`src/rtl/imem_arbiter_pkg.sv`:
```
// Shared definitions for the instruction-memory arbiter: FSM encoding,
// requester identifiers and the latency-timer width.
package imem_arbiter_pkg;

    typedef enum logic [2:0] {
        IDLE,
        ISSUE_CORE,
        ISSUE_LD,
        WAIT,
        DONE
    } state_t;

    typedef logic req_id_t;
    localparam req_id_t CORE = 1'b0;
    localparam req_id_t LD   = 1'b1;

    // Wide enough for MEM_LAT-1 with MEM_LAT up to 4
    localparam int LAT_W = 3;

endpackage

```
`src/rtl/imem_arbiter_lat_timer.sv`:
```
// Loadable down-counter that paces the WAIT state through the imem read latency.
module imem_lat_timer
    import imem_arbiter_pkg::*;
(
    input  logic             clk,
    input  logic             reset_,
    input  logic             load,
    input  logic             en,
    input  logic [LAT_W-1:0] load_val,
    output logic             done
);

    logic [LAT_W-1:0] lat_cnt;

    always_ff @(posedge clk or negedge reset_) begin
        if (!reset_) begin
            lat_cnt <= '0;
        end else if (load) begin
            lat_cnt <= load_val;
        end else if (en && (lat_cnt != '0)) begin
            lat_cnt <= lat_cnt - 1'b1;
        end
    end

    assign done = (lat_cnt == '0);

endmodule

```
`src/rtl/imem_arbiter.sv`:
```
// Shares the single-port instruction memory between core fetch and the program
// loader; one access in flight, result returned with a single-cycle pulse.
module imem_arbiter
    import imem_arbiter_pkg::*;
#(
    parameter int MEM_LAT  = 1,
    parameter int MAX_WAIT = 8,
    parameter int AW       = 12
) (
    input  logic          clk,
    input  logic          reset_,
    input  logic          core_req,
    input  logic [AW-1:0] core_addr,
    output logic          core_rvalid,
    output logic [7:0]    core_rdata,
    input  logic          ld_req,
    input  logic          ld_we,
    input  logic [AW-1:0] ld_addr,
    input  logic [7:0]    ld_wdata,
    output logic          ld_ack,
    output logic [7:0]    ld_rdata,
    output logic          mem_en,
    output logic          mem_we,
    output logic [AW-1:0] mem_addr,
    output logic [7:0]    mem_wdata,
    input  logic [7:0]    mem_rdata,
    output logic          core_stalled
);

    localparam int               WC_W     = $clog2(MAX_WAIT + 1);
    localparam logic [WC_W-1:0]  WAIT_MAX = WC_W'(MAX_WAIT);
    localparam logic [LAT_W-1:0] LAT_LOAD = LAT_W'(MEM_LAT - 1);

    state_t          state;
    state_t          state_nxt;
    req_id_t         gnt_id;
    logic            we_q;
    logic [AW-1:0]   addr_q;
    logic [7:0]      wdata_q;
    logic [WC_W-1:0] wait_cnt;
    logic            core_win;
    logic            ld_win;
    logic            issue;
    logic            lat_done;

    // Loader has priority until the core has been passed over MAX_WAIT times
    always_comb begin
        core_win = 1'b0;
        ld_win   = 1'b0;
        if (state == IDLE) begin
            if (core_req && (wait_cnt == WAIT_MAX)) begin
                core_win = 1'b1;
            end else if (ld_req) begin
                ld_win = 1'b1;
            end else if (core_req) begin
                core_win = 1'b1;
            end
        end
    end

    always_ff @(posedge clk or negedge reset_) begin
        if (!reset_) begin
            state <= IDLE;
        end else begin
            state <= state_nxt;
        end
    end

    always_comb begin
        state_nxt    = state;
        issue        = 1'b0;
        mem_en       = 1'b0;
        mem_we       = 1'b0;
        mem_addr     = '0;
        mem_wdata    = '0;
        core_rvalid  = 1'b0;
        ld_ack       = 1'b0;
        core_stalled = core_req && !core_win && !((state != IDLE) && (gnt_id == CORE));
        unique case (state)
            IDLE: begin
                if (core_win) begin
                    state_nxt = ISSUE_CORE;
                end else if (ld_win) begin
                    state_nxt = ISSUE_LD;
                end
            end
            ISSUE_CORE, ISSUE_LD: begin
                state_nxt = WAIT;
                issue     = 1'b1;
                mem_en    = 1'b1;
                mem_we    = we_q;
                mem_addr  = addr_q;
                mem_wdata = wdata_q;
            end
            WAIT: begin
                if (lat_done) begin
                    state_nxt = DONE;
                end
            end
            DONE: begin
                state_nxt   = IDLE;
                core_rvalid = (gnt_id == CORE);
                ld_ack      = (gnt_id == LD);
            end
            default: state_nxt = IDLE;
        endcase
    end

    imem_lat_timer u_lat_timer (
        .clk      (clk),
        .reset_   (reset_),
        .load     (issue),
        .en       (state == WAIT),
        .load_val (LAT_LOAD),
        .done     (lat_done)
    );

    // Request fields are latched only at grant; later input changes are ignored
    always_ff @(posedge clk or negedge reset_) begin
        if (!reset_) begin
            gnt_id     <= CORE;
            we_q       <= 1'b0;
            addr_q     <= '0;
            wdata_q    <= '0;
            wait_cnt   <= '0;
            core_rdata <= '0;
            ld_rdata   <= '0;
        end else begin
            if (core_win) begin
                gnt_id  <= CORE;
                we_q    <= 1'b0;
                addr_q  <= core_addr;
                wdata_q <= '0;
            end else if (ld_win) begin
                gnt_id  <= LD;
                we_q    <= ld_we;
                addr_q  <= ld_addr;
                wdata_q <= ld_wdata;
            end

            if (!core_req || core_win) begin
                wait_cnt <= '0;
            end else if (ld_win && (wait_cnt != WAIT_MAX)) begin
                wait_cnt <= wait_cnt + 1'b1;
            end

            // Read data is on mem_rdata during the last WAIT cycle
            if ((state == WAIT) && lat_done) begin
                if (gnt_id == CORE) begin
                    core_rdata <= mem_rdata;
                end else if (!we_q) begin
                    ld_rdata <= mem_rdata;
                end
            end
        end
    end

endmodule
```
`config.mk`:
```
export PLATFORM = asap7
export DESIGN_NAME = imem_arbiter
export DESIGN_NICKNAME = d
export VERILOG_FILES = /design/src/rtl/imem_arbiter_pkg.sv /design/src/rtl/imem_arbiter_lat_timer.sv /design/src/rtl/imem_arbiter.sv
export SDC_FILE = /design/constraint.sdc
export NUM_CORES = 1
export LEC_CHECK = 0
export ABC_AREA = 1
export BUFFER_PORTS_ARGS = -buffer_cell BUFx2_ASAP7_75t_R
export CAP_MARGIN = 20
export CORE_ASPECT_RATIO = 0.75
export CORE_MARGIN = 3
export CORE_UTILIZATION = 54
export CORNER = TC
export DETAILED_ROUTE_END_ITERATION = 6
export GPL_TIMING_DRIVEN = 0
export PLACE_DENSITY = 0.89
export SYNTH_ARGS = -nofsm -noshare
export SYNTH_HDL_FRONTEND = slang
export SYNTH_SLANG_ARGS = --single-unit
```
`constraint.sdc`:
```
# times in ps, capacitances in fF
create_clock -name clk -period 310 [get_ports clk]
set_clock_uncertainty 20 [all_clocks]
set_input_delay 77.5 -clock clk [delete_from_list [all_inputs] [get_ports clk]]
set_output_delay 77.5 -clock clk [all_outputs]
set_load 0.5 [all_outputs]
```
== Word-level counts from Yosys, hierarchy flattened ==
Cells that the tools add are included.

* Add/sub/neg operators: 2
* Multipliers: 0
* Div/mod/pow operators: 0
* Order comparisons: 0
* Equal/unequal tests: 8
* Shift operators: 0
* Multiplexer cells: 29
* Bitwise logic cells: 2
* Reduce and logical (&&, ||, !) cells: 22

{| class="wikitable"
|+ Operator list
! cell !! number
|-
| $mux 12 || 3
|-
| $mux 8 || 3
|-
| $mux 1 || 15
|-
| $mux 3 || 5
|-
| $pmux 3 s3 || 1
|-
| $mux 4 || 2
|-
| $logic_and 1x1->1 || 7
|-
| $eq 3x2->1 const B || 2
|-
| $logic_not 3->1 || 2
|-
| $reduce_bool 2->1 || 3
|-
| $reduce_bool 3->1 || 2
|-
| $add 4x1->4 const B || 1
|-
| $eq 4x4->1 const B || 1
|-
| $ne 4x4->1 const B || 1
|-
| $reduce_and 2->1 || 2
|-
| $eq 3x1->1 const B || 1
|-
| $eq 3x3->1 const B || 1
|-
| $logic_not 1->1 || 3
|-
| $ne 3x3->1 const B || 1
|-
| $reduce_and 3->1 || 1
|-
| $sub 3x1->3 const B || 1
|-
| $ne 2x2->1 const B || 1
|-
| $not 1->1 || 2
|-
| $reduce_or 2->1 || 1
|-
| $logic_or 1x1->1 || 1
|}

* Register bits after elaboration: 48
* Bits in latches: 0
* Memory bits (writable): 0
* ROM bits: 0
* Input port bits: 45
* Output and inout port bits: 41
* Logic and storage cells: 72
* Memories: 0

== Logic depth before layout (Yosys ltp) ==
Gate-level depths: netlist (run 1).

* Depth after elaboration: 7
* Depth in mapped cells: 7

== Modules after synthesis ==
A second synthesis (run 1) with hierarchy kept.

* Cell total of the unflattened synthesis: 296
* Area, all modules: 41.757 um^2

{| class="wikitable"
|+ Modules (own cells, without submodules)
! module !! times used !! cells each !! area each (um^2) !! seq. area each (um^2)
|-
| imem_arbiter || 1 || 271 || 38.593 || 17.059
|-
| imem_lat_timer || 1 || 25 || 3.164 || 1.137
|}

== Least setup slack after synthesis (run 1) ==
No wires, ideal clock.

* Path kind: flip-flop to output port
* Start point: register state[1]
* End point: output port mem_addr[0]
* Arrival: 209.2 ps
* Slack: 3.3 ps
* Stages on the path, launching flop included: 6
* Buffers on the path: 1
* Path through: DFFASRHQNx1 -> NAND2x2 -> INVx1 -> NOR2x1 -> BUFx2 -> AND2x2

* Cells in the longest elaborated chain, start to end: 3
* Elaborated cells between the ends (all ways): 4
* Those cells by class: eq/ne: 2; mux: 1; reduce/logical: 1

{| class="wikitable"
|+ Ends and longest elaborated chain
! what !! line !! text
|-
| from (decl) || imem_arbiter.sv:34 || <nowiki>state_t state;</nowiki>
|-
| from (signal assigned) || imem_arbiter.sv:65 || <nowiki>state <= state_nxt;</nowiki>
|-
| $eq 3x1->1 or $eq 3x2->1 (tied branches) || imem_arbiter.sv:79 || <nowiki>unique case (state)</nowiki>
|-
| $reduce_or 2->1 (*) || imem_arbiter.sv:79 ||
|-
| $mux 12 (*) || imem_arbiter.sv:79 ||
|-
| to (decl) || imem_arbiter.sv:24 || <nowiki>output logic [AW-1:0] mem_addr,</nowiki>
|}

Mark *: on every way between the ends. The rest lies on a longest branch, timed or not.

== Worst setup path in the final report (run 1) ==
* Start point: register state[0]
* End point: output port core_stalled

* Cells in the longest elaborated chain, start to end: 5
* Elaborated cells between the ends (all ways): 8
* Those cells by class: mux: 1; reduce/logical: 7

{| class="wikitable"
|+ Ends and longest elaborated chain
! what !! line !! text
|-
| $logic_not 3->1 || imem_arbiter.sv:50 || <nowiki>if (state == IDLE) begin</nowiki>
|-
| $mux 1 || imem_arbiter.sv:50 ||
|-
| $logic_not 1->1 || imem_arbiter.sv:78 || <nowiki>core_stalled = core_req && !core_win && !((state != IDLE) && (gnt_id == CORE));</nowiki>
|-
| $logic_and 1x1->1 || imem_arbiter.sv:78 ||
|-
| $logic_and 1x1->1 (*) || imem_arbiter.sv:78 ||
|-
| to (decl) || imem_arbiter.sv:27 || <nowiki>output logic core_stalled</nowiki>
|}

Marked as above.

==> flow_summary.toml, run 1 <==
[run_status]
outcome = "finished with violations"
violations = "setup timing"

[final_layout]
fill_cells = 376
antenna_cells = 0
final_area_um2 = 54.2
fin_cells = 510
layout-drive-gt1-share_pct = 34.4
fin_nets = 500
final_util_pct = 73.6
syn2layout_area_growth_pct = 30.0

[logic_synthesis]
avgSynthCellArea_um2 = 0.138
syn_area_um2 = 41.7
yosysUniqueCellTypes = 24
netlist_instances = 303
ys_ff_latch = 48
yosysWarnings = 1
yosysSeqAreaShare_pct = 43.6

[min_path]
hold_depth = 3
hp-class = "in -> reg"
hold_start = "ld_wdata[1]"
whs_endpoint = "wdata_q[1]"

[timing]
rsz0062_at_grt = "true"
slew_headroom_pct = 31.6
clock.fmax_mhz = 2640
final.min_clock_period_ps = 378
setup_viol = 25
setup_ws_ps = -68.4
maxSlewViolCount = 0
fin_crit_sh_pct = 122
worst_pin_slew_ps = 219
finalHoldViolCount = 0

[cts]
clk_latency_ps = 58
hold_buffers = 0
root_buffer = "BUFx2"
cts_max_level = 2
cts-buffers-inserted = 5
clk_pin_slew_ps = 45
cts.sinks = 48
cts_max_path_buffers = 2
cts_tree = "done"

[pwr]
clock_power_share_pct = 8.5
swShare_pct = 42.6
total_leakage_power_uw = 0.0370
p_sw_uw = 467
combPwrFrac_pct = 62.1
vdd_drop_max_uv = 7150
power.internal_uw = 629
pwr_density_cell_nw_per_um2 = 20200
seqPwrFrac_pct = 29.4

[grt]
grt_usage_pct = 5.45
grt_pass1_wl_mm = 1.53
overflow = 0
grt_pass1_vias = 2921
grt_max_degree = 49

[detailed_routing]
wire_per_inst_um = 1.93
routed_wl_um = 982
postRouteAntennaNets = 0
routed_via_density = 6.00
drcViolationCount = 0
dr.first_iter.drc_count = 132
vias = 3062
drt_first_pass_iters = 2

[critical_path]
r2r_end = "wdata_q[4]"
endpoint_kind = "output pin"
cp_max_fo = 4
startpoint_type = "flop"
crit_arrival_ps = 281
reg2reg_slack_ps = 8
path_class = "reg -> out"
r2r_cells = 7
rr_startpoint = "state[0]"
cp.required_ps = 213

[placed_design]
port_buffers = 85
post_dp_cell_area_um2 = 51.5
dpl.hpwl_um = 789
dp_cells = 489
place.gp.congestion = 0.540

[floorplan]
dieArea_um2 = 220
core_um2 = 73.6
die_w_um = 16.1
num_rows = 27
ios = 86
start_util_pct = 56.7
die_y_um = 13.6

[run]
cap_violations = 0
final cells by class:
| cell class | instances | area [µm²] | area share (%) |
|---|---|---|---|
| inverters | 73 | 3.35 | 6.19 |
| clock buffers | 7 | 0.642 | 1.18 |
| multi-input cells | 171 | 19.6 | 36.2 |
| plain buffers | 10 | 1.05 | 1.94 |
| clock inverters | 1 | 0.0729 | 0.134 |
| well taps | 54 | 1.57 | 2.90 |
| tie cells | 48 | 2.10 | 3.87 |
| flip-flops and latches | 48 | 18.2 | 33.6 |
| repair buffers | 98 | 7.60 | 14.0 |
power by group through the flow:
stage	clock, µW	sequential (µW)	combinational, µW
floorplan	0	328	446
global placement	0	331	605
detailed placement	0	333	615
CTS	93.6	323	674
global route	98.4	326	723
finish	92.9	323	681
worst max path at each step:
stage,start,endpoint,slack [ps],cells past startpoint
global route,state[0],core_stalled,-78,7
detailed placement,state[1],mem_addr[4],-36,6
CTS,state[0],mem_addr[4],-63,6
global placement,state[1],mem_addr[0],-33,6
floorplan,state[1],mem_addr[0],3,5
finish,state[0],core_stalled,-68,7
flip-flops by register name, indices dropped and copies added, names as in the netlist:
register,flops
addr_q,12
core_rdata,8
gnt_id,1
ld_rdata,8
state,3
u_lat_timer.lat_cnt,3
wait_cnt,4
wdata_q,8
we_q,1
synth_stat cells, drive strengths merged:
| master | n | share of area, % |
|---|---|---|
| AO21 | 3 | 0.63 |
| INV | 73 | 7.9 |
| XNOR2 | 1 | 0.38 |
| NOR3 | 3 | 1.5 |
| AND3 | 6 | 1.3 |
| NOR2 | 19 | 4.1 |
| AND2 | 22 | 4.6 |
| OAI21 | 48 | 13 |
| NAND3 | 17 | 6.5 |
| NAND2 | 22 | 5.5 |
| BUF | 10 | 2.1 |
| AOI21 | 28 | 7.8 |
| OR3 | 1 | 0.21 |
| DFFASRHQN | 48 | 44 |
| XOR2 | 1 | 0.38 |
| TIEHI | 1 | 0.10 |
critical path, cell delays in order (launching register included):
cell and delay (ps):
DFFASRHQNx1 86, NAND2x2 29, BUFx6f 23, NOR3x2 19, NAND2x2 22, NAND2x2 14, OAI21x1 9, BUFx3 20
cell families (layout without fill, tap and decap cells):
group | after synthesis | in the layout | synth area share, %
and+or+nand+nor | 90 | 90 | 23.7
buffers and inverters | 83 | 189 | 9.96
AOI/OAI and AO/OA | 79 | 79 | 21.9
DFF | 48 | 48 | 43.6
xor gates and xnor gates | 2 | 2 | 0.769
other | 1 | 48 | 0.105
layout by cell type, fill, tap and decap left out, types with 3 or more instances in the layout:
cell / n
AND2x2: 19
AND2x4: 3
AND3x1: 6
AOI21x1: 28
BUFx2: 89
BUFx3: 18
BUFx6f: 7
DFFASRHQNx1: 48
INVx1: 67
INVx2: 3
NAND2x1: 15
NAND2x2: 7
NAND3x1: 17
NOR2x1: 17
OAI21x1: 48
TIEHIx1: 48
timing repair:
action | in CTS | in global routing
setup buffers | 11 | 2
pin swaps | 5 | 1
endpoints found under the setup margin | 25 | 38
resized for setup | 18 | 7
cloned | 0 | 0
per-layer routing:
layer	global-route usage, %	up-vias	wire, µm
M4	3.29	68	139
M1	-	1186	-
M5	2.70	0	81
M6	0	0	0
M2	10.4	1606	311
M3	10.4	202	450
M7	0	-	0
through the flow:
| stage | setup WS (ps) | setup TNS (ps) | hold slack (ps) | power (µW) |
|---|---|---|---|---|
| 3_3_place_gp | -32.9 | -599 | 41.9 | 936 |
| 3_5_place_dp | -35.5 | -661 | 42.6 | 948 |
| 4_1_cts | -62.7 | -1393 | 9.97 | 1090 |
| 5_1_grt | -77.9 | -1746 | 8.09 | 1150 |
| 6_report | -68.4 | -1501 | 10.7 | 1100 |
| 2_1_floorplan | 3.26 | 0 | 36.3 | 775 |
Power figures use the tool's default switching activity.
==> run 2: changes to the inputs <==
--- a/config.mk
+++ b/config.mk
@@ -9,12 +9,12 @@
 export BUFFER_PORTS_ARGS = -buffer_cell BUFx2_ASAP7_75t_R
 export CAP_MARGIN = 20
 export CORE_ASPECT_RATIO = 0.75
-export CORE_MARGIN = 3
-export CORE_UTILIZATION = 54
+export CORE_UTILIZATION = 55
 export CORNER = TC
+export CTS_BUF_LIST = BUFx2_ASAP7_75t_R BUFx4_ASAP7_75t_R BUFx8_ASAP7_75t_R
 export DETAILED_ROUTE_END_ITERATION = 6
 export GPL_TIMING_DRIVEN = 0
-export PLACE_DENSITY = 0.89
+export PLACE_DENSITY = 0.9
 export SYNTH_ARGS = -nofsm -noshare
 export SYNTH_HDL_FRONTEND = slang
 export SYNTH_SLANG_ARGS = --single-unit
==> run 2 against run 1 <==
Against the previous run:
- the flow still finishes with violations (setup timing)
- setup slack better by 7.2 ps
- wire length is 16% lower
- clock-buffer cell count stayed put
- core utilization is 1.9 points higher
- via count is 0.88% higher
- sequential share of layout area is 0.50 points lower
- largest cell class unchanged
- largest power group unchanged
==> flow_summary.toml, run 2 (synthesis gave the netlist of run 1 again) <==
[critical_path]
slowest_delay_ps = 81
cp_max_fo = 10
endpoint_kind = "output pin"
cp_num_cells = 6
slowest_stage = "DFFASRHQNx1"
cp.required_ps = 213
startpoint_type = "flop"
cp_top_family = "flip-flops"
r2r_end = "addr_q[2]"
worstPathCellList = "INVx1 > AO21x2 > NOR2x2 > BUFx6f > AND2x2 > BUFx2"
path_buf_inv = 3
rr_startpoint = "state[0]"
cp-endpoint = "mem_addr[1]"
r2r_cells = 7
crit_arrival_ps = 274
reg2reg_slack_ps = 7
cp-startpoint = "state[0]"
path_class = "reg -> out"

[timing]
fin_tns_setup_ps = -1360
finalHoldViolCount = 0
worst_pin_slew_ps = 220
setup_ws_ps = -61.2
clock.fmax_mhz = 2690
maxSlewViolCount = 0
final.min_clock_period_ps = 371
setup_viol = 25
whs_ps = 10.4
fin_crit_sh_pct = 120
rsz0062_at_grt = "true"
slew_headroom_pct = 31.3

[final_layout]
regMostFlops = "addr_q"
final_area_um2 = 55.0
final_common_cell = "BUFx2"
mostFrequentLayoutCells = "BUFx2, INVx1, OAI21x1, DFFASRHQNx1, TIEHIx1"
antenna_cells = 0
layout-drive-gt1-share_pct = 35.4
fin_nets = 507
largest_register_ffs = 12
syn2layout_area_growth_pct = 31.9
fill_cells = 341

[placed_design]
post_dp_cell_area_um2 = 51.5
port_buffers = 85
place.gp.congestion = 0.558
place_ws_ps = -33.8
dpl.hpwl_um = 627

[floorplan]
die_y_um = 9.54
ios = 86
core_um2 = 72.8
dieArea_um2 = 115
die_w_um = 12.1
num_rows = 27
start_util_pct = 57.3

[detailed_routing]
routed_via_density = 5.97
postRouteAntennaNets = 0
drcViolationCount = 0
routed_wl_um = 827
dr.first_iter.drc_count = 67
vias = 3089
drt_first_pass_iters = 4
wire_per_inst_um = 1.60

[cts]
clk_pin_slew_ps = 42
clk_latency_ps = 57
cts-buffers-inserted = 5
cts.sinks = 48
root_buffer = "BUFx2"
cts_max_level = 2
cts_tree = "done"
cts_max_path_buffers = 2

[run]
cap_violations = 0

[pwr]
vdd_drop_max_uv = 6400
total_leakage_power_uw = 0.0382
pwr_density_cell_nw_per_um2 = 20300
finalPower_uw = 1120

[run_status]
violations = "setup timing"
outcome = "finished with violations"

[grt]
overflow = 0
grt_pass1_vias = 3113
grt_usage_pct = 9.25
grt_pass1_wl_mm = 1.38
grt_max_degree = 49

[min_path]
hp-class = "in -> reg"
[run 2: area by class of cell]
class	instances	area (µm²)	area share, %
clock buffer	7	0.714	1.30
multi-input combinational	171	19.6	35.7
sequential	48	18.2	33.1
tap	54	1.57	2.86
timing repair buffer	105	8.38	15.2
buffer	10	1.02	1.85
clock inverter	1	0.0729	0.132
tie	48	2.10	3.82
inverter	73	3.34	6.07
[run 2: timing repair]
item                                    in CTS  in global routing
endpoints found under the setup margin      25                 25
pin swaps                                    5                  1
setup buffers                               19                  1
hold buffers                                 0                  0
gates resized for setup                     27                  0
[run 2: layer usage]
layer	up-vias	global-route usage [%]	wire length (µm)
M7	-	0	0
M6	0	0	1
M5	2	3.86	55
M4	62	3.67	83
M3	192	18.5	397
M2	1634	19.3	288
M1	1199	-	-
[run 2: worst min path at each step]
stage	start	to	cells past startpoint
global placement	u_lat_timer.lat_cnt[2]	u_lat_timer.lat_cnt[2]	1
floorplan	reset_	addr_q[0]	0
global route	ld_wdata[5]	wdata_q[5]	3
finish	ld_wdata[2]	wdata_q[2]	3
CTS	ld_wdata[2]	wdata_q[2]	3
detailed placement	u_lat_timer.lat_cnt[2]	u_lat_timer.lat_cnt[2]	1
[run 2: through the flow]
stage | std cells | utilization (%)
after global routing | 517 | 75.6
after CTS | 516 | 75.4
after detailed placement | 489 | 70.8
after global placement | 489 | 70.8
final | 517 | 75.6
after floorplan | 350 | -
[run 2: worst min-delay path: stages]
cell and delay, ps:
BUFx2 15, INVx1 8, OAI21x1 8
[run 2: report_power, final]
group          total (µW)  internal (µW)  switching, µW  leakage [µW]
Clock                98.2           39.4           58.8      0.000895
Combinational         696            319            376        0.0290
Sequential            322            290           31.2       0.00825
==> run 3: changes to the inputs <==
--- a/config.mk
+++ b/config.mk
@@ -8,7 +8,7 @@
 export ABC_AREA = 1
 export BUFFER_PORTS_ARGS = -buffer_cell BUFx2_ASAP7_75t_R
 export CAP_MARGIN = 20
-export CORE_ASPECT_RATIO = 0.75
+export CORE_ASPECT_RATIO = 1.2
 export CORE_UTILIZATION = 55
 export CORNER = TC
 export CTS_BUF_LIST = BUFx2_ASAP7_75t_R BUFx4_ASAP7_75t_R BUFx8_ASAP7_75t_R
==> run 3 against run 2 <==
Against the previous run:
- the run still ends with setup timing unresolved
- hold slack lost 2.1 ps
- cell count grew 2.7%
- non-clock buffer count is 2 lower
- maximum frequency is 1.7% lower
- die area shrank 0.21%
- critical path type unchanged
- highest routed layer is now M5
==> flow_summary.toml, run 3 (synthesis gave the netlist of run 1 again) <==
[floorplan]
start_util_pct = 56.0
num_rows = 35
die_y_um = 11.5
ios = 86
core_um2 = 74.5
dieArea_um2 = 115
die_w_um = 9.95

[detailed_routing]
routed_via_density = 5.78
postRouteAntennaNets = 0
drt_first_pass_iters = 2
routed_wl_um = 845
wire_per_inst_um = 1.59
drcViolationCount = 0
vias = 3068
dr.first_iter.drc_count = 40

[pwr]
total_leakage_power_uw = 0.0376
pwr_density_cell_nw_per_um2 = 19900
vdd_drop_max_uv = 5690

[cts]
clk_latency_ps = 58
cts_max_level = 2
cts-buffers-inserted = 5
cts_max_path_buffers = 2
root_buffer = "BUFx2"
clk_pin_slew_ps = 47
cts_tree = "done"
cts.sinks = 48

[placed_design]
place.gp.congestion = 0.522
port_buffers = 85
dpl.hpwl_um = 648

[final_layout]
final_util_pct = 74.0
final_common_cell = "BUFx2"
fin_nets = 505
syn2layout_area_growth_pct = 32.1
mostFrequentLayoutCells = "BUFx2, INVx1, OAI21x1, DFFASRHQNx1, TIEHIx1"
antenna_cells = 0
layout-drive-gt1-share_pct = 35.1
largest_register_ffs = 12
fill_cells = 345
regMostFlops = "addr_q"

[critical_path]
cp_max_fo = 10
cp-startpoint = "state[0]"
cp.required_ps = 213
cp-endpoint = "mem_wdata[4]"
endpoint_kind = "output pin"
reg2reg_slack_ps = 12
path_class = "reg -> out"
crit_arrival_ps = 280
rr_startpoint = "state[1]"
r2r_cells = 7
r2r_end = "addr_q[4]"
startpoint_type = "flop"

[grt]
overflow = 0
grt_max_degree = 49
grt_pass1_vias = 3077
grt_pass1_wl_mm = 1.40
grt_usage_pct = 9.37

[timing]
setup_ws_ps = -67.5
setup_viol = 25
fin_crit_sh_pct = 122
fin_tns_setup_ps = -1576
finalHoldViolCount = 0
clock.fmax_mhz = 2650
whs_ps = 8.30
maxSlewViolCount = 0
rsz0062_at_grt = "true"
slew_headroom_pct = 29.4
final.min_clock_period_ps = 377
worst_pin_slew_ps = 226

[run_status]
outcome = "finished with violations"
violations = "setup timing"

[run]
cap_violations = 0

[min_path]
hp-class = "in -> reg"
run 3: changes by cell type in the layout (fill, tap and decap cells not counted):
cell	before	now
BUFx8	2	0
BUFx4f	1	0
BUFx6f	9	8
INVx2	4	3
INVx3	1	2
INVx4	2	3
INVx6	0	1
run 3: final cells by class:
type | instances | area, µm² | share of cell area, %
Tie cell | 48 | 2.10 | 3.81
Timing Repair Buffer | 103 | 8.09 | 14.7
Sequential cell | 48 | 18.2 | 33.0
Buffer | 10 | 1.05 | 1.91
Tap cell | 70 | 2.04 | 3.70
Multi-Input combinational cell | 171 | 19.6 | 35.6
Inverter | 73 | 3.35 | 6.09
Clock buffer | 5 | 0.365 | 0.662
Clock inverter | 3 | 0.277 | 0.503
run 3: worst max-delay path: stages (launching register included):
cell and delay, ps:
DFFASRHQNx1 87, INVx1 23, AO21x2 30, NOR2x2 18, BUFx6f 25, AND2x2 20
BUFx2 18
run 3: where the power goes:
group	switching, µW	leakage (µW)	total (µW)	internal [µW]
Clock	63.4	0.000674	85.4	22.0
Combinational	375	0.0287	689	314
Sequential	33.9	0.00825	324	290
Total	472	0.0376	1100	626
run 3: per-stage QoR:
step	setup slack (ps)	instance area, µm²	power (µW)	cells
3_3_place_gp	-35.1	52.0	924	505
6_report	-67.5	55.1	1100	531
5_1_grt	-79.6	55.1	1150	531
3_5_place_dp	-36.5	52.0	936	505
4_1_cts	-67.0	54.6	1090	526
2_1_floorplan	3.26	43.8	775	350
run 3: repair_timing:
action,CTS,global route
resized for setup,27,2
pin swaps,5,1
setup endpoints to repair,25,43
setup buffers,13,5
hold buffers,0,0
run 3: layer usage:
layer	global-route usage (%)	routed length [µm]	share of wire (%)	vias up
M1	-	-	-	1195
M2	19.7	271	32	1640
M3	19.8	443	52	192
M4	3.38	96	11	41
M5	2.80	34	4.0	0
M6	0	0	0	0
M7	0	0	0	-
run 3: worst min-delay path by stage:
stage                                 startpoint                      to  slack (ps)  cells past startpoint
after floorplan                           reset_               addr_q[0]          36                      0
after global placement    u_lat_timer.lat_cnt[2]  u_lat_timer.lat_cnt[2]          43                      1
after detailed placement  u_lat_timer.lat_cnt[2]  u_lat_timer.lat_cnt[2]          45                      1
after CTS                                  ld_we                    we_q           7                      3
after global routing                 ld_wdata[7]              wdata_q[7]           4                      3
final                                ld_wdata[5]              wdata_q[5]           8                      3
